File: src/rtl/apb_pkg.sv
// -----------------------------------------------------------------------------
// apb_pkg
// Shared APB types for the local bus fabric.
//   addr_t      : APB address (PADDR width)
//   data_t      : APB data (PWDATA / PRDATA width)
//   apb_state_e : transfer phase of an APB master (IDLE, SETUP, ACCESS)
// -----------------------------------------------------------------------------
package apb_pkg;

   localparam int ADDR_W = 32;
   localparam int DATA_W = 32;

   typedef logic [ADDR_W-1:0] addr_t;
   typedef logic [DATA_W-1:0] data_t;

   typedef enum logic [1:0] {
      IDLE   = 2'd0,
      SETUP  = 2'd1,
      ACCESS = 2'd2
   } apb_state_e;

endpackage

File: src/rtl/apb_rr_arbiter.sv
// -----------------------------------------------------------------------------
// apb_rr_arbiter
// Combinational round-robin pick: the first asserted request found when
// searching upward from ptr, wrapping modulo NUM_REQ. The pointer itself is
// held by the instantiating block.
//   req     in  NUM_REQ  pending requests
//   ptr     in  IDX_W    index with highest priority this cycle
//   en      in  1        grant enable; gnt is all-zero when low
//   gnt     out NUM_REQ  one-hot grant
//   gnt_idx out IDX_W    index of the granted requester (0 when no grant)
// -----------------------------------------------------------------------------
module apb_rr_arbiter #(
   parameter  int NUM_REQ = 4,
   localparam int IDX_W   = $clog2(NUM_REQ)
) (
   input  logic [NUM_REQ-1:0] req,
   input  logic [IDX_W-1:0]   ptr,
   input  logic               en,
   output logic [NUM_REQ-1:0] gnt,
   output logic [IDX_W-1:0]   gnt_idx
);

   // One extra bit so ptr + offset never overflows before the wrap.
   localparam logic [IDX_W:0] NUM_W = (IDX_W+1)'(NUM_REQ);

   logic [IDX_W:0]   k_sum;
   logic [IDX_W-1:0] k;
   logic             found;

   always_comb begin
      gnt     = '0;
      gnt_idx = '0;
      found   = 1'b0;
      k_sum   = '0;
      k       = '0;
      for (int i = 0; i < NUM_REQ; i++) begin
         k_sum = {1'b0, ptr} + (IDX_W+1)'(i);
         if (k_sum >= NUM_W) begin
            k_sum = k_sum - NUM_W;
         end
         k = k_sum[IDX_W-1:0];
         if (en && !found && req[k]) begin
            gnt[k]  = 1'b1;
            gnt_idx = k;
            found   = 1'b1;
         end
      end
   end

endmodule

File: src/rtl/apb_rr_master.sv
// -----------------------------------------------------------------------------
// apb_rr_master
// APB master shared by NUM_REQ local requesters with round-robin arbitration.
// Each accepted request runs one APB transfer (IDLE -> SETUP -> ACCESS) and
// completes with a one-cycle one-hot rsp_valid strobe to its requester.
//
// Request handshake: a requester raises req_valid[i] with req_write/addr/wdata
// and holds them stable; the request is accepted on the PCLK edge where
// req_ready[i] is high. req_ready is combinational, one-hot, and only ever
// high while the master is IDLE and out of reset.
//
// Ports
//   PCLK, PRESETn                 clock, synchronous active-low reset
//   req_valid/write/addr/wdata    per-requester request channel
//   req_ready                     one-hot accept strobe
//   rsp_valid, rsp_rdata, rsp_err registered completion (rdata 0 when idle)
//   PSEL, PENABLE, PWRITE, PADDR, PWDATA, PREADY, PSLVERR, PRDATA  APB bus
//   dbg_state                     current transfer phase
//
// Build option: define APB_TIMEOUT_EN to abort an ACCESS phase after
// TIMEOUT_CYCLES cycles with PREADY low (completes with rsp_err=1).
// -----------------------------------------------------------------------------
module apb_rr_master
   import apb_pkg::*;
#(
   parameter int NUM_REQ        = 4,
   parameter int TIMEOUT_CYCLES = 16
) (
   input  logic               PCLK,
   input  logic               PRESETn,
   input  logic [NUM_REQ-1:0] req_valid,
   input  logic [NUM_REQ-1:0] req_write,
   input  addr_t              req_addr  [NUM_REQ],
   input  data_t              req_wdata [NUM_REQ],
   output logic [NUM_REQ-1:0] req_ready,
   output logic [NUM_REQ-1:0] rsp_valid,
   output data_t              rsp_rdata,
   output logic               rsp_err,
   output logic               PSEL,
   output logic               PENABLE,
   output logic               PWRITE,
   output addr_t              PADDR,
   output data_t              PWDATA,
   input  logic               PREADY,
   input  logic               PSLVERR,
   input  data_t              PRDATA,
   output apb_state_e         dbg_state
);

   localparam int             IDX_W    = $clog2(NUM_REQ);
   localparam logic [IDX_W-1:0] LAST_IDX = IDX_W'(NUM_REQ-1);

   if (NUM_REQ < 2) begin : g_bad_num_req
      $error("apb_rr_master: NUM_REQ must be at least 2");
   end
   if (TIMEOUT_CYCLES < 1) begin : g_bad_timeout
      $error("apb_rr_master: TIMEOUT_CYCLES must be at least 1");
   end

   apb_state_e         state_q, state_d;
   logic [IDX_W-1:0]   ptr_q;
   logic [NUM_REQ-1:0] gnt_q;
   addr_t              paddr_q;
   data_t              pwdata_q;
   logic               pwrite_q;
   logic [NUM_REQ-1:0] rsp_valid_q;
   logic               rsp_err_q;
   data_t              rsp_rdata_q;

   logic [NUM_REQ-1:0] gnt;
   logic [IDX_W-1:0]   gnt_idx;
   logic               arb_en;
   logic               accept;
   logic               xfer_done;
   logic               to_hit;

   // Grants are blocked while reset is asserted so nothing is accepted in a
   // cycle whose edge is about to discard it.
   assign arb_en    = (state_q == IDLE) && PRESETn;
   assign accept    = |gnt;
   assign xfer_done = (state_q == ACCESS) && PREADY;

   apb_rr_arbiter #(
      .NUM_REQ (NUM_REQ)
   ) u_arb (
      .req     (req_valid),
      .ptr     (ptr_q),
      .en      (arb_en),
      .gnt     (gnt),
      .gnt_idx (gnt_idx)
   );

`ifdef APB_TIMEOUT_EN
   localparam int            TO_W    = $clog2(TIMEOUT_CYCLES + 1);
   localparam logic [TO_W-1:0] TO_LAST = TO_W'(TIMEOUT_CYCLES - 1);

   logic [TO_W-1:0] to_cnt_q;

   // The cycle holding count TIMEOUT_CYCLES-1 is itself the last allowed
   // PREADY-low cycle, so the abort happens on its closing edge.
   assign to_hit = (state_q == ACCESS) && !PREADY && (to_cnt_q == TO_LAST);

   always_ff @(posedge PCLK) begin
      if (!PRESETn) begin
         to_cnt_q <= '0;
      end else if (accept) begin
         to_cnt_q <= '0;
      end else if ((state_q == ACCESS) && !PREADY) begin
         to_cnt_q <= to_cnt_q + TO_W'(1);
      end
   end
`else
   assign to_hit = 1'b0;
`endif

   always_comb begin
      state_d = state_q;
      unique case (state_q)
         IDLE:    if (accept) state_d = SETUP;
         SETUP:   state_d = ACCESS;
         ACCESS:  if (xfer_done || to_hit) state_d = IDLE;
         default: state_d = IDLE;
      endcase
   end

   always_ff @(posedge PCLK) begin
      if (!PRESETn) begin
         state_q     <= IDLE;
         ptr_q       <= '0;
         gnt_q       <= '0;
         paddr_q     <= '0;
         pwdata_q    <= '0;
         pwrite_q    <= 1'b0;
         rsp_valid_q <= '0;
         rsp_err_q   <= 1'b0;
         rsp_rdata_q <= '0;
      end else begin
         state_q     <= state_d;
         rsp_valid_q <= '0;
         rsp_err_q   <= 1'b0;
         rsp_rdata_q <= '0;
         if (accept) begin
            gnt_q    <= gnt;
            paddr_q  <= req_addr[gnt_idx];
            pwdata_q <= req_wdata[gnt_idx];
            pwrite_q <= req_write[gnt_idx];
            ptr_q    <= (gnt_idx == LAST_IDX) ? '0 : gnt_idx + IDX_W'(1);
         end
         if (xfer_done) begin
            rsp_valid_q <= gnt_q;
            rsp_err_q   <= PSLVERR;
            rsp_rdata_q <= pwrite_q ? '0 : PRDATA;
         end else if (to_hit) begin
            rsp_valid_q <= gnt_q;
            rsp_err_q   <= 1'b1;
         end
      end
   end

   assign req_ready = gnt;
   assign rsp_valid = rsp_valid_q;
   assign rsp_err   = rsp_err_q;
   assign rsp_rdata = rsp_rdata_q;
   assign PSEL      = (state_q != IDLE);
   assign PENABLE   = (state_q == ACCESS);
   assign PWRITE    = pwrite_q;
   assign PADDR     = paddr_q;
   assign PWDATA    = pwdata_q;
   assign dbg_state = state_q;

endmodule

File: config.mk
export PLATFORM = asap7
export DESIGN_NAME = apb_rr_master
export DESIGN_NICKNAME = d
export VERILOG_FILES = /design/src/rtl/apb_pkg.sv /design/src/rtl/apb_rr_arbiter.sv /design/src/rtl/apb_rr_master.sv
export SDC_FILE = /design/constraint.sdc
export NUM_CORES = 1
export LEC_CHECK = 0
export ABC_AREA = 0
export BUFFER_PORTS_ARGS = -buffer_cell BUFx2_ASAP7_75t_R
export CORE_ASPECT_RATIO = 1.2
export CORE_UTILIZATION = 40
export CORNER = BC
export CTS_BUF_LIST = BUFx8_ASAP7_75t_R
export DETAILED_ROUTE_END_ITERATION = 7
export PLACE_DENSITY = 0.86
export SYNTH_ARGS = -nofsm -noshare
export SYNTH_HDL_FRONTEND = slang
export SYNTH_HIERARCHICAL = 1
export SYNTH_MINIMUM_KEEP_SIZE = 0
export SYNTH_SLANG_ARGS = --single-unit
File: constraint.sdc
# times in ps, capacitances in fF
create_clock -name PCLK -period 340 [get_ports PCLK]
set_input_delay 102 -clock PCLK [delete_from_list [all_inputs] [get_ports PCLK]]
set_output_delay 102 -clock PCLK [all_outputs]
set_load 1 [all_outputs]
# After elaboration in Yosys (flattened, before gate mapping)
# Cells that the tools add are included.
[classes] eq_ne=5 reduce_logical=22 bitwise=6 order_cmp=14 add_sub_neg=8 muxes=43
[op_table] operator="32-bit binary-select mux with 2-bit select" count=2
[op_table] operator="32-bit 2-to-1 mux" count=4
[op_table] operator="2-bit 2-to-1 mux" count=11
[op_table] operator="4-bit 2-to-1 mux" count=4
[op_table] operator="2-bit by 3-bit less-than comparator with 1-bit output, second input constant" count=5
[op_table] operator="1-bit logical AND" count=13
[op_table] operator="3-bit greater-or-equal comparator, second input constant" count=4
[op_table] operator="1-bit 2-to-1 mux" count=12
[op_table] operator="4-bit bitwise OR" count=3
[op_table] operator="1-bit binary-select mux with 2-bit select" count=5
[op_table] operator="1-bit demux with 2-bit select" count=4
[op_table] operator="2-bit by 1-bit greater-or-equal comparator with 1-bit output, second input constant" count=4
[op_table] operator="2-bit by 1-bit subtractor with 2-bit output, second input constant" count=4
[op_table] operator="2-bit by 2-bit adder with 3-bit output, second input constant" count=2
[op_table] operator="2-bit case mux with 3 select lines" count=1
[op_table] operator="2-bit equality test, second input constant" count=2
[op_table] operator="2-bit AND reduction" count=2
[op_table] operator="4-bit OR reduction" count=1
[op_table] operator="2-bit by 1-bit adder with 3-bit output, second input constant" count=1
[op_table] operator="2-bit by 3-bit greater-or-equal comparator with 1-bit output, second input constant" count=1
[op_table] operator="1-bit zero test" count=3
[op_table] operator="2-bit inverter with 3-bit output" count=1
[op_table] operator="3-bit OR reduction" count=1
[op_table] operator="2-bit by 1-bit adder with 2-bit output, second input constant" count=1
[op_table] operator="other kinds (6)" count=7
[totals] inputBits=300 ff_bits=110 output_inout_bits=110 word_cells=107

# Depth between registers and ports, before layout
# Gate-level depths: netlist of run 1.
[logic_depth] ltp_word=22 depth_mapped=14 mapped_depth_nobuf=9

# Hierarchy
# Netlist of run 1, hierarchy kept.
[by_module_without_submodules] mod="apb_rr_master" instances=1 cells_per_inst=669 area_per_inst_um2=97.234 seq_area_each_um2=32.076
[by_module_without_submodules] mod="apb_rr_arbiter" instances=1 cells_per_inst=70 area_per_inst_um2=7.771 seq_area_each_um2=0.000

# Least setup slack after synthesis of run 1
# OpenSTA, ideal clock, no wires.
[synth_path] path_kind="input to register" start="input PRESETn" end="register paddr_q[21], in the netlist PADDR[21]" required_ps=324.7 arrival_time_ps=335.6 n_path_buf=5 setup_slack_ps=-10.9 path_stages=12 setup_time_ps=15.3 path_cell_list="BUFx2 AND3x1 BUFx2 OA221x2 OR2x2 OA211x2 OR4x2 BUFx6f NOR2x2 BUFx6f BUFx6f AO32x2"
[synth_between] elab_cells_between_ends=30 cone_classes="mux (14); bitwise (4); reduce/logical (12)"
[synth_rtl] element="start, declared" line="apb_rr_master.sv:30" source="input logic PRESETn,"
[synth_rtl] element="1-bit logical AND (*)" line="apb_rr_master.sv:79" source="assign arb_en = (state_q == IDLE) && PRESETn;"
[synth_rtl] element="net arb_en" line="apb_rr_master.sv:72" source="logic arb_en;"
[synth_rtl] element="1-bit logical AND" line="apb_rr_arbiter.sv:42" source="if (en && !found && req[k]) begin"
[synth_rtl] element="1-bit 2-to-1 mux" line="apb_rr_arbiter.sv:42"
[synth_rtl] element="1-bit zero test" line="apb_rr_arbiter.sv:42"
[synth_rtl] element="1-bit logical AND (2 in a row)" line="apb_rr_arbiter.sv:42"
[synth_rtl] element="1-bit 2-to-1 mux" line="apb_rr_arbiter.sv:42"
[synth_rtl] element="1-bit zero test" line="apb_rr_arbiter.sv:42"
[synth_rtl] element="1-bit logical AND (2 in a row)" line="apb_rr_arbiter.sv:42"
[synth_rtl] element="1-bit 2-to-1 mux" line="apb_rr_arbiter.sv:42"
[synth_rtl] element="1-bit zero test" line="apb_rr_arbiter.sv:42"
[synth_rtl] element="1-bit logical AND (2 in a row)" line="apb_rr_arbiter.sv:42"
[synth_rtl] element="4-bit 2-to-1 mux (*)" line="apb_rr_arbiter.sv:42"
[synth_rtl] element="net req_ready[1]" line="apb_rr_master.sv:35" source="output logic [NUM_REQ-1:0] req_ready,"
[synth_rtl] element="4-bit OR reduction (*)" line="apb_rr_master.sv:80" source="assign accept = |gnt;"
[synth_rtl] element="end signal, assigned" line="apb_rr_master.sv:144" source="paddr_q <= req_addr[gnt_idx];"
[synth_rtl] element="end, declared" line="apb_rr_master.sv:63" source="addr_t paddr_q;"
# Mark *: on every way through the listed nets, which the timed path passes. The rest lies on a longest branch. The select of a mux whose other input is x is not followed.
# A chain may end at the register's enable or synchronous reset.

# Final worst setup path of run 1
[layout_path] start="register ptr_q[1]" end="output req_ready[1]"
[layout_between] elab_chain_cells=18 elab_cells_between_ends=63 cone_classes="add/sub (7); order compare (12); mux (27); bitwise (3); reduce/logical (14)"
[layout_rtl] element="start, declared" line="apb_rr_master.sv:61" source="logic [IDX_W-1:0] ptr_q;"
[layout_rtl] element="start signal, assigned" line="apb_rr_master.sv:147" source="ptr_q <= (gnt_idx == LAST_IDX) ? '0 : gnt_idx + IDX_W'(1);"
[layout_rtl] element="parallel branches: the longest is 17 deep, another holds 2-bit by 1-bit adder with 3-bit output"
[layout_rtl] element="4-bit 2-to-1 mux (*)" line="apb_rr_arbiter.sv:42"
[layout_rtl] element="end, declared" line="apb_rr_master.sv:35"
# Mark *: on every way between the ends. The select of a mux whose other input is x is not followed.

==> results of run 1 <==
==> cell type report <==
cell class | instances | share of cell area [%]
clock inverter | 6 | 0.9442
inverter | 116 | 3.675
multi-input combinational | 444 | 42.90
timing repair buffer | 476 | 26.28
sequential | 110 | 22.34
clock buffer | 10 | 1.218
tap | 130 | 2.640
==> logic make-up (layout without fill, tap and decap cells) <==
| family | after synthesis | in the layout | synth area share [%] |
|---|---|---|---|
| buffers and inverters | 185 | 608 | 10.84 |
| AND/OR/NAND/NOR | 213 | 213 | 18.19 |
| XOR/XNOR | 1 | 1 | 0.1527 |
| flip-flops | 110 | 110 | 30.55 |
| AO/OA/AOI/OAI | 230 | 230 | 40.27 |
==> cell usage in the layout (no fill, tap or decap), types with 3 or more instances in the layout <==
cell type	n
BUFx2	403
AND2x2	169
AO211x2	131
DFFHQNx1	110
INVx1	109
AO32x1	60
BUFx3	39
BUFx6f	34
NOR2x1	13
OA21x2	10
BUFx8	10
AO32x2	8
OA211x2	8
NAND2x1	6
AND4x1	5
INVx2	4
AO21x1	4
AND3x1	3
AOI211x1	3
OR2x2	3
==> report_power, final <==
group          switching (mW)  internal (mW)
sequential             0.0357          0.682
clock                   0.200          0.152
combinational           0.782          0.877
==> worst min-delay path by stage <==
| stage | start | to | slack (ps) | cells past startpoint |
|---|---|---|---|---|
| final | gnt_q[1]$_SDFFE_PN0P_ | rsp_valid[1]$_SDFF_PN0_ | 37 | 1 |
| after global routing | gnt_q[3]$_SDFFE_PN0P_ | rsp_valid[3]$_SDFF_PN0_ | 39 | 1 |
| after CTS | gnt_q[1]$_SDFFE_PN0P_ | rsp_valid[1]$_SDFF_PN0_ | 37 | 1 |
| after detailed placement | gnt_q[0]$_SDFFE_PN0P_ | rsp_valid[0]$_SDFF_PN0_ | 39 | 1 |
| after global placement | gnt_q[3]$_SDFFE_PN0P_ | rsp_valid[3]$_SDFF_PN0_ | 38 | 1 |
| after floorplan | gnt_q[0]$_SDFFE_PN0P_ | rsp_valid[0]$_SDFF_PN0_ | 37 | 1 |
==> stage by stage <==
step                utilization (%)  hold WS [ps]  std cells
CTS                           55.19         37.25       1284
finish                        55.51         36.76       1292
global placement              53.60         38.24       1261
floorplan                         -         37.45        739
detailed placement            53.60         38.63       1261
global route                  55.51         39.20       1292
==> critical path, cell delays in order (launching register included) <==
cell and delay [ps]:
DFFHQNx1 40, INVx2 8, BUFx6f 16, AND2x4 17, AO32x1 26, OA221x2 27, OR2x2 17, OA211x2 26
BUFx3 15
==> what timing repair did <==
| item | CTS | global route |
|---|---|---|
| setup buffers | 6 | 8 |
| pin swaps | 9 | 9 |
| cloned | 1 | 0 |
| resized for setup | 20 | 6 |
| endpoints found under the setup margin | 4 | 4 |
==> sequential cells by signal, indices dropped and copies added, names as in the netlist <==
signal     cells
rsp_valid      4
gnt_q          4
rsp_rdata     32
rsp_err        1
PADDR         32
PWDATA        32
dbg_state      2
PWRITE         1
ptr_q          2
==> layer usage <==
| metal | global-route usage (%) | routed length (um) | vias to the layer above |
|---|---|---|---|
| M5 | 7.600 | 386 | 0 |
| M1 | - | - | 3412 |
| M2 | 20.38 | 935 | 4339 |
| M4 | 5.546 | 433 | 312 |
| M3 | 20.37 | 1342 | 729 |
| M7 | 0 | 0 | - |
| M6 | 0 | 0 | 0 |
==> metrics.txt, run 1 <==
I/O pin count 410; Area Overhead vs Synth 36.77%; static leakage ~86 nW; Critical Path Start Type register; final instance area 143.6 um2; Tcrit/Tclk final 100.8%; via count ~9000; flop2flop setup slack 16 ps; share of Yosys cell area claimed by the top area cell type between 30% and 40%; Worst Skew 3.565 ps; Post-synth top flop DFFHQNx1; Initial Util 40.59%; DRC 0; layout cell share with drive strength beyond 1 between 70 and 80%; worst r2r src ptr_q[1]$_SDFFE_PN0P_; Skew-Pair Late Insertion Delay ~45 ps; register area about 32 um2; sequential-to-total area share from yosys stat a little under a third; Net Count, Synth between 1000 and 1500; TritonCTS clock tree built; Rel. slew slack between 70% and 80%; RSZ-0062 raised after global routing true; Total Wirelength between 3 and 4 mm; Critical Path AT 241 ps; failing checks setup timing; Fmax achieved between 2000 and 3000 MHz; Setup CP Type reg2out; fillers 1176; Data required, critical path 238 ps; Starting DRT DRC Count 114; status complete, but fails checks; Crit Path Max Fanout 6; area of the multi-input gates 61.62 um2; Final min period between 300 and 400 ps; worst hold path type reg2reg; fin nets ~1500; num rows 65; final setup vio count 1; Vias/cell 6.805; Fin Setup TNS -2.719 ps; pre-CTS WS -20.81 ps; top post-synthesis cells by area DFFHQNx1, AO211x2, AND2x2, AO32x1, INVx1; Die Y between 15 and 20 um; TritonRoute pass-1 iters 4; largest area contributor in the netlist DFFHQNx1; first-pass GRT wire length 4.506 mm; Pwr per Cell Area 19000 mW/mm2; top cells by count, synth AND2x2, AO211x2, INVx1; worst setup path startpoint ptr_q[1]$_SDFFE_PN0P_; n_diodes 0; worst slew pin tran around 75 ps; most common cell in the netlist AND2x2; total gr overflow 0; post-cts hold buffer count 0; end of the worst register-to-register path PWDATA[16]$_SDFFE_PN0P_; VDD IR max about 5.1 mV; Critical Path End req_ready[1]; mapped cell area approximately 110 um2; Num CTS Buffers 9; # port buffers about 410; post-route ant nets 0; Total GRT Usage ~11%; Yosys cell types 36; post-synthesis cell count around 740; PnR worst setup slack -2.719 ps; Root Driver BUFx8; Synth Register Bits 110; maxcap violations 0; syn_area_per_cell 0.1421 um2; Fin. Hold Viols 0; Worst Setup End Kind output port; DP HPWL 2.555 mm; Yosys warnings 33; fraction of registers with async set/reset 0%; Worst Reg2Reg Path Length in Cells 13; Die X approximately 17 um; clock sinks 110; dpl cell area around 140 um2; clock-pin slew on the worst setup and hold paths roughly 18 ps; core area around 260 um2; clk buf depth 2; pin count of the biggest net entering global routing 33; WL/cell 2.397 um; vias in the first global route around 9000; total power 2.728 mW; Die Area ~330 um2; Slew Limit Fails 0; number of H-tree levels 3; Final Wtd Congestion just over 0.6
Power figures use the tool's default switching activity.
==> inputs of run 2 (changes only) <==
--- a/config.mk
+++ b/config.mk
@@ -18,3 +18,4 @@
 export SYNTH_HIERARCHICAL = 1
 export SYNTH_MINIMUM_KEEP_SIZE = 0
 export SYNTH_SLANG_ARGS = --single-unit
+export TNS_END_PERCENT = 30
==> run 2 against run 1 <==
  * Clock skew hardly changed
  * Core utilization shrank 0.38 points
  * Final cell count decreased by 0.77%
  * Critical path depth fell by 1
  * Sequential share of layout area increased by 0.15 points
  * Clock-buffer cell count unchanged
  * Maximum frequency is essentially flat
  * Global-route usage about the same
  * First-iteration DRC count rose by 12%
  * Wire length decreased by 0.97%
  * The flow still finishes with violations (setup timing)
  * Critical endpoint unchanged
  * Power fell by 1.1%
  * Critical path type is now in2out
  * Die area unchanged
==> metrics.txt, run 2 (synthesis results as in run 1) <==
Data required, critical path 238 ps (about the same); Fin. Hold Viols 0 (unchanged); fillers 1185 (was 1176); Final Wtd Congestion 0.6209 (unchanged); critical path's slowest cell OA211x2 (was DFFHQNx1); fin nets 1447 (was 1457); Fmax achieved 2920 MHz (was 2918 MHz); Cell Chain, Critical Path BUFx6f -> NAND2x2 -> OA211x2 -> OA221x2 -> OR2x2 -> OA211x2 -> BUFx3 (was INVx2 -> BUFx6f -> AND2x4 -> AO32x1 -> OA221x2 -> OR2x2 -> OA211x2 -> BUFx3); n_diodes 0 (unchanged); wl on M2 934 um (was 935 um); Fin Setup TNS -2.445 ps (was -2.719 ps); clk buf depth 2 (unchanged); WL/cell 2.392 um (was 2.397 um); TritonRoute pass-1 iters 3 (was 4); Tcrit/Tclk final 100.7% (was 100.8%); most common cell after layout, fill and taps aside BUFx2 (unchanged); I/O pin count 410 (unchanged); total gr overflow 0 (unchanged); clock sinks 110 (unchanged); clock-pin slew on the worst setup and hold paths 18 ps (about the same); static leakage 84.57 nW (was 85.68 nW); first-pass GRT wire length 4.504 mm (was 4.506 mm); Root Driver BUFx8 (unchanged); pin count of the biggest net entering global routing 33 (unchanged); final instance area 142.6 um2 (was 143.6 um2); Final min period 342.4 ps (was 342.7 ps); RSZ-0062 raised after global routing true (unchanged); vias in the first global route 8734 (was 8755); VDD IR max 5.075 mV (was 5.073 mV); worst hold path type reg2reg (unchanged); worst setup path startpoint req_valid[3] (was ptr_q[1]$_SDFFE_PN0P_); Total Wirelength 3.067 mm (was 3.097 mm); worst slew pin tran 73.75 ps (was 74.59 ps); Die X 16.79 um (unchanged); Starting DRT DRC Count 128 (was 114); Worst Skew 3.563 ps (was 3.565 ps); via count 8706 (was 8792); worst hold path endpoint rsp_valid[1]$_SDFF_PN0_ (unchanged); number of H-tree levels 3 (unchanged); Area Overhead vs Synth 35.84% (was 36.77%); post-route ant nets 0 (unchanged); routed wire length on M4 426 um (was 433 um); status complete, but fails checks (unchanged); Crit Path Max Fanout 4 (was 6); failing checks setup timing (unchanged); dpl cell area 138.7 um2 (unchanged); Die Area 331.6 um2 (unchanged); Worst path most repeated cell OA211x2; most frequent cells in the layout BUFx2, AND2x2, AO211x2 (unchanged); flop2flop setup slack 21 ps (was 16 ps); post-cts hold buffer count 0 (unchanged); TritonCTS clock tree built (unchanged); worst r2r src ptr_q[1]$_SDFFE_PN0P_ (unchanged); maxcap violations 0 (unchanged); final core utilization 55.13% (was 55.51%); Slew Limit Fails 0 (unchanged); Slowest Stage Delay on Critical Path 31 ps (was 40 ps); hold_sp gnt_q[1]$_SDFFE_PN0P_ (unchanged); register area 32.08 um2 (unchanged); PnR worst setup slack -2.445 ps (was -2.719 ps); Setup CP Type in2out (was reg2out); Total GRT Usage 10.88% (was 10.89%); Rel. slew slack 76.95% (was 76.69%); layout cell share with drive strength beyond 1 72.14% (was 72.46%); Critical Path Start Type primary input (was register); Detail Route M3 WL 1.316 mm (was 1.342 mm); # port buffers 409 (unchanged); core area 258.7 um2 (unchanged); Vias/cell 6.791 (was 6.805); Die Y 19.75 um (unchanged); pre-CTS WS -20.81 ps (unchanged); DRC 0 (unchanged); num rows 65 (unchanged); Worst Reg2Reg Path Length in Cells 12 (was 13); end of the worst register-to-register path PWDATA[16]$_SDFFE_PN0P_ (unchanged); Critical Path AT 240 ps (was 241 ps); Num CTS Buffers 9 (unchanged); hold depth 1 (unchanged); Skew-Pair Late Insertion Delay 45 ps (about the same); area of the multi-input gates 61.56 um2 (was 61.62 um2); Initial Util 40.59% (unchanged); DP HPWL 2.555 mm (unchanged); final setup vio count 1 (unchanged); Worst Setup End Kind output port (unchanged); Pwr per Cell Area 18920 mW/mm2 (was 19000 mW/mm2)
run 2: power by group:
group | total, mW | switching (mW) | leakage, nW | internal (mW)
clock | 0.352 | 0.200 | 2.14 | 0.152
combinational | 1.63 | 0.772 | 64.5 | 0.858
sequential | 0.718 | 0.0355 | 18.0 | 0.682
total | 2.70 | 1.01 | 84.6 | 1.69
run 2: worst max-delay path, delay by kind of cell:
family / cells / cell delay (ps)
AO/OA/AOI/OAI: 3 / 90
buffers and inverters: 2 / 25
AND/OR/NAND/NOR: 2 / 22
run 2: repair_timing:
item	CTS	global route
setup buffers	3	1
endpoints found under the setup margin	4	4
endpoints found under the hold margin	0	0
gates cloned	1	0
pin swaps	9	4
gates resized for setup	22	0
run 2: through the flow:
| step | total power, mW | std cells | hold slack (ps) |
|---|---|---|---|
| 3_3_place_gp | 2.329 | 1261 | 38.24 |
| 3_5_place_dp | 2.353 | 1261 | 38.63 |
| 5_1_grt | 2.788 | 1282 | 39.60 |
| 4_1_cts | 2.711 | 1281 | 37.25 |
| 2_1_floorplan | 1.990 | 739 | 37.45 |
| 6_report | 2.699 | 1282 | 36.50 |
run 2: area by class of cell:
class	count	area share, %
Multi-Input combinational cell	444	43.16
Clock buffer	10	1.227
Sequential cell	110	22.49
Tap cell	130	2.658
Timing Repair Buffer	466	25.85
Clock inverter	6	0.9506
Inverter	116	3.670
run 2: how the worst max path moves through the flow:
| stage | end | slack (ps) | cells after the start |
|---|---|---|---|
| floorplan | PADDR[21]$_SDFFE_PN0P_ | 0.9 | 12 |
| global placement | PADDR[23]$_SDFFE_PN0P_ | -16 | 10 |
| detailed placement | PWDATA[8]$_SDFFE_PN0P_ | -21 | 10 |
| CTS | req_ready[1] | -3 | 8 |
| global route | req_ready[1] | -9 | 8 |
| finish | req_ready[1] | -2 | 7 |
run 2: metal layers:
| metal | vias up | GRT usage, % | part of all wire, % |
|---|---|---|---|
| M3 | 706 | 20.34 | 43 |
| M7 | - | 0 | 0 |
| M1 | 3392 | - | - |
| M4 | 317 | 5.546 | 14 |
| M6 | 0 | 0 | 0 |
| M5 | 0 | 7.600 | 13 |
| M2 | 4291 | 20.39 | 30 |
==> inputs of run 3 (changes only) <==
--- a/config.mk
+++ b/config.mk
@@ -13,6 +13,7 @@
 export CTS_BUF_LIST = BUFx8_ASAP7_75t_R
 export DETAILED_ROUTE_END_ITERATION = 7
 export PLACE_DENSITY = 0.86
+export SETUP_SLACK_MARGIN = 2.0
 export SYNTH_ARGS = -nofsm -noshare
 export SYNTH_HDL_FRONTEND = slang
 export SYNTH_HIERARCHICAL = 1
==> run 3 against run 2 <==
  * The run still ends with setup timing unresolved
  * Worst hold slack better by 1.8 ps
  * Clock power down 8.2%
  * Sequential power about the same
  * Register-to-register slack better by 7 ps
  * Wire length up 0.20%
  * Largest power group unchanged
==> metrics.txt, run 3 (synthesis results as in run 1) <==
clock sinks 110 (unchanged); fin nets 1445 (was 1447); Data required, critical path 238 ps (about the same); Worst path most repeated cell BUFx3 (was OA211x2); Tcrit/Tclk final 101.4% (was 100.7%); most common cell after layout, fill and taps aside BUFx2 (unchanged); DRC 0 (unchanged); clock-pin slew on the worst setup and hold paths 17 ps (was 18 ps); I/O pin count 410 (unchanged); TritonRoute pass-1 iters 4 (was 3); Die Y 19.75 um (unchanged); Vias/cell 6.796 (was 6.791); Fin. Hold Viols 0 (unchanged); TritonCTS clock tree built (unchanged); status complete, but fails checks (unchanged); routed wire length on M4 413 um (was 426 um); Crit Path Max Fanout 4 (unchanged); RSZ-0062 raised after global routing true (unchanged); final setup vio count 3 (was 1); Pwr per Cell Area 18960 mW/mm2 (was 18920 mW/mm2); layout cell share with drive strength beyond 1 72.17% (was 72.14%); num rows 65 (unchanged); Fin Setup TNS -8.739 ps (was -2.445 ps); clk buf depth 2 (unchanged); Num CTS Buffers 9 (unchanged); Total Wirelength 3.073 mm (was 3.067 mm); maxcap violations 0 (unchanged); Skew-Pair Late Insertion Delay 44 ps (was 45 ps); pre-CTS WS -13.60 ps (was -20.81 ps); Worst Setup End Kind output port (unchanged); PnR worst setup slack -4.630 ps (was -2.445 ps); register area 32.08 um2 (unchanged); n_diodes 0 (unchanged); WL/cell 2.401 um (was 2.392 um); Worst Reg2Reg Path Length in Cells 12 (unchanged); Initial Util 40.59% (unchanged); Final Wtd Congestion 0.6270 (was 0.6209); hold depth 1 (unchanged); Final min period 344.6 ps (was 342.4 ps); failing checks setup timing (unchanged); Critical Path AT 243 ps (was 240 ps); post-route ant nets 0 (unchanged); final hold slack 38.28 ps (was 36.50 ps); number of H-tree levels 3 (unchanged); Cell Chain, Critical Path BUFx3 -> AND2x2 -> AO32x1 -> OA221x2 -> OR2x2 -> OA211x2 -> BUFx3 (was BUFx6f -> NAND2x2 -> OA211x2 -> OA221x2 -> OR2x2 -> OA211x2 -> BUFx3); Slowest Stage Delay on Critical Path 27 ps (was 31 ps); Slew Limit Fails 0 (unchanged); Critical Path Start Type primary input (unchanged); Root Driver BUFx8 (unchanged); worst hold path type reg2reg (unchanged); worst slew pin tran 92.95 ps (was 73.75 ps); # port buffers 409 (unchanged); critical path's slowest cell OA221x2 (was OA211x2); first-pass GRT wire length 4.534 mm (was 4.504 mm); static leakage 84.30 nW (was 84.57 nW); Fmax achieved 2902 MHz (was 2920 MHz); core area 258.7 um2 (unchanged); Setup CP Type in2out (unchanged); fillers 1175 (was 1185); Total GRT Usage 10.96% (was 10.88%); Starting DRT DRC Count 197 (was 128); Die Area 331.6 um2 (unchanged); DP HPWL 2.549 mm (was 2.555 mm); pin count of the biggest net entering global routing 42 (was 33); area of the multi-input gates 61.62 um2 (was 61.56 um2); Die X 16.79 um (unchanged); Rel. slew slack 70.95% (was 76.95%); wl on M2 931 um (was 934 um); Area Overhead vs Synth 34.77% (was 35.84%); Worst Skew 3.423 ps (was 3.563 ps); vias in the first global route 8867 (was 8734); via count 8699 (was 8706); most frequent cells in the layout BUFx2, AND2x2, AO211x2 (unchanged); total gr overflow 0 (unchanged); VDD IR max 4.883 mV (was 5.075 mV); Detail Route M3 WL 1.379 mm (was 1.316 mm)
## run 3: cell types whose count changed in the layout (fill, tap and decap cells not counted), sizes merged
cell | previous run | this run
INV | 119 | 122
BUF | 476 | 474
CKINVDC | 3 | 0
## run 3: where the power goes
group	total, mW	switching [mW]	internal, mW
Combinational	1.64	0.776	0.865
Sequential	0.719	0.0359	0.683
Clock	0.323	0.180	0.143
## run 3: repair_timing
action / 4_1_cts / 5_1_grt
resized for setup: 15 / 2
cloned: 1 / 0
pin swaps: 12 / 3
hold buffers: 0 / 0
setup buffers: 4 / 0
setup endpoints to repair: 4 / 4
## run 3: layout make-up
| class | instances | area share (%) |
|---|---|---|
| inverters | 116 | 3.709 |
| flip-flops and latches | 110 | 22.67 |
| multi-input cells | 444 | 43.54 |
| well taps | 130 | 2.679 |
| clock inverters | 6 | 0.3297 |
| clock buffers | 10 | 1.236 |
| repair buffers | 464 | 25.84 |
## run 3: path summary, 6_finish.rpt
| kind | end | from | slack (ps) |
|---|---|---|---|
| worst min register to register | rsp_valid[1]$_SDFF_PN0_ | gnt_q[1]$_SDFFE_PN0P_ | 38 |
| worst min-delay path | rsp_valid[1]$_SDFF_PN0_ | gnt_q[1]$_SDFFE_PN0P_ | 38 |
| worst max register to register | PWDATA[11]$_SDFFE_PN0P_ | ptr_q[1]$_SDFFE_PN0P_ | 28 |
| worst max-delay path | req_ready[1] | req_valid[3] | -5 |
## run 3: worst max-delay path: cells and delay by family
| family | cells | cell delay [ps] |
|---|---|---|
| AO/OA/AOI/OAI | 3 | 78 |
| AND/OR/NAND/NOR | 2 | 33 |
| buffers and inverters | 2 | 29 |
## run 3: metal layers
metal  global-route usage (%)  share of wire, %
M7                          0                 0
M6                          0                 0
M5                      6.841                11
M4                      5.345                13
M3                      21.52                45
M2                      20.24                30
## run 3: per-stage QoR
step	instances	cell area (um2)	util (%)	power, mW
after floorplan	739	105.1	-	1.990
after global placement	1259	138.5	53.53	2.339
after detailed placement	1259	138.5	53.53	2.360
after CTS	1280	141.4	54.67	2.691
after global routing	1280	141.5	54.70	2.769
final	1280	141.5	54.70	2.683
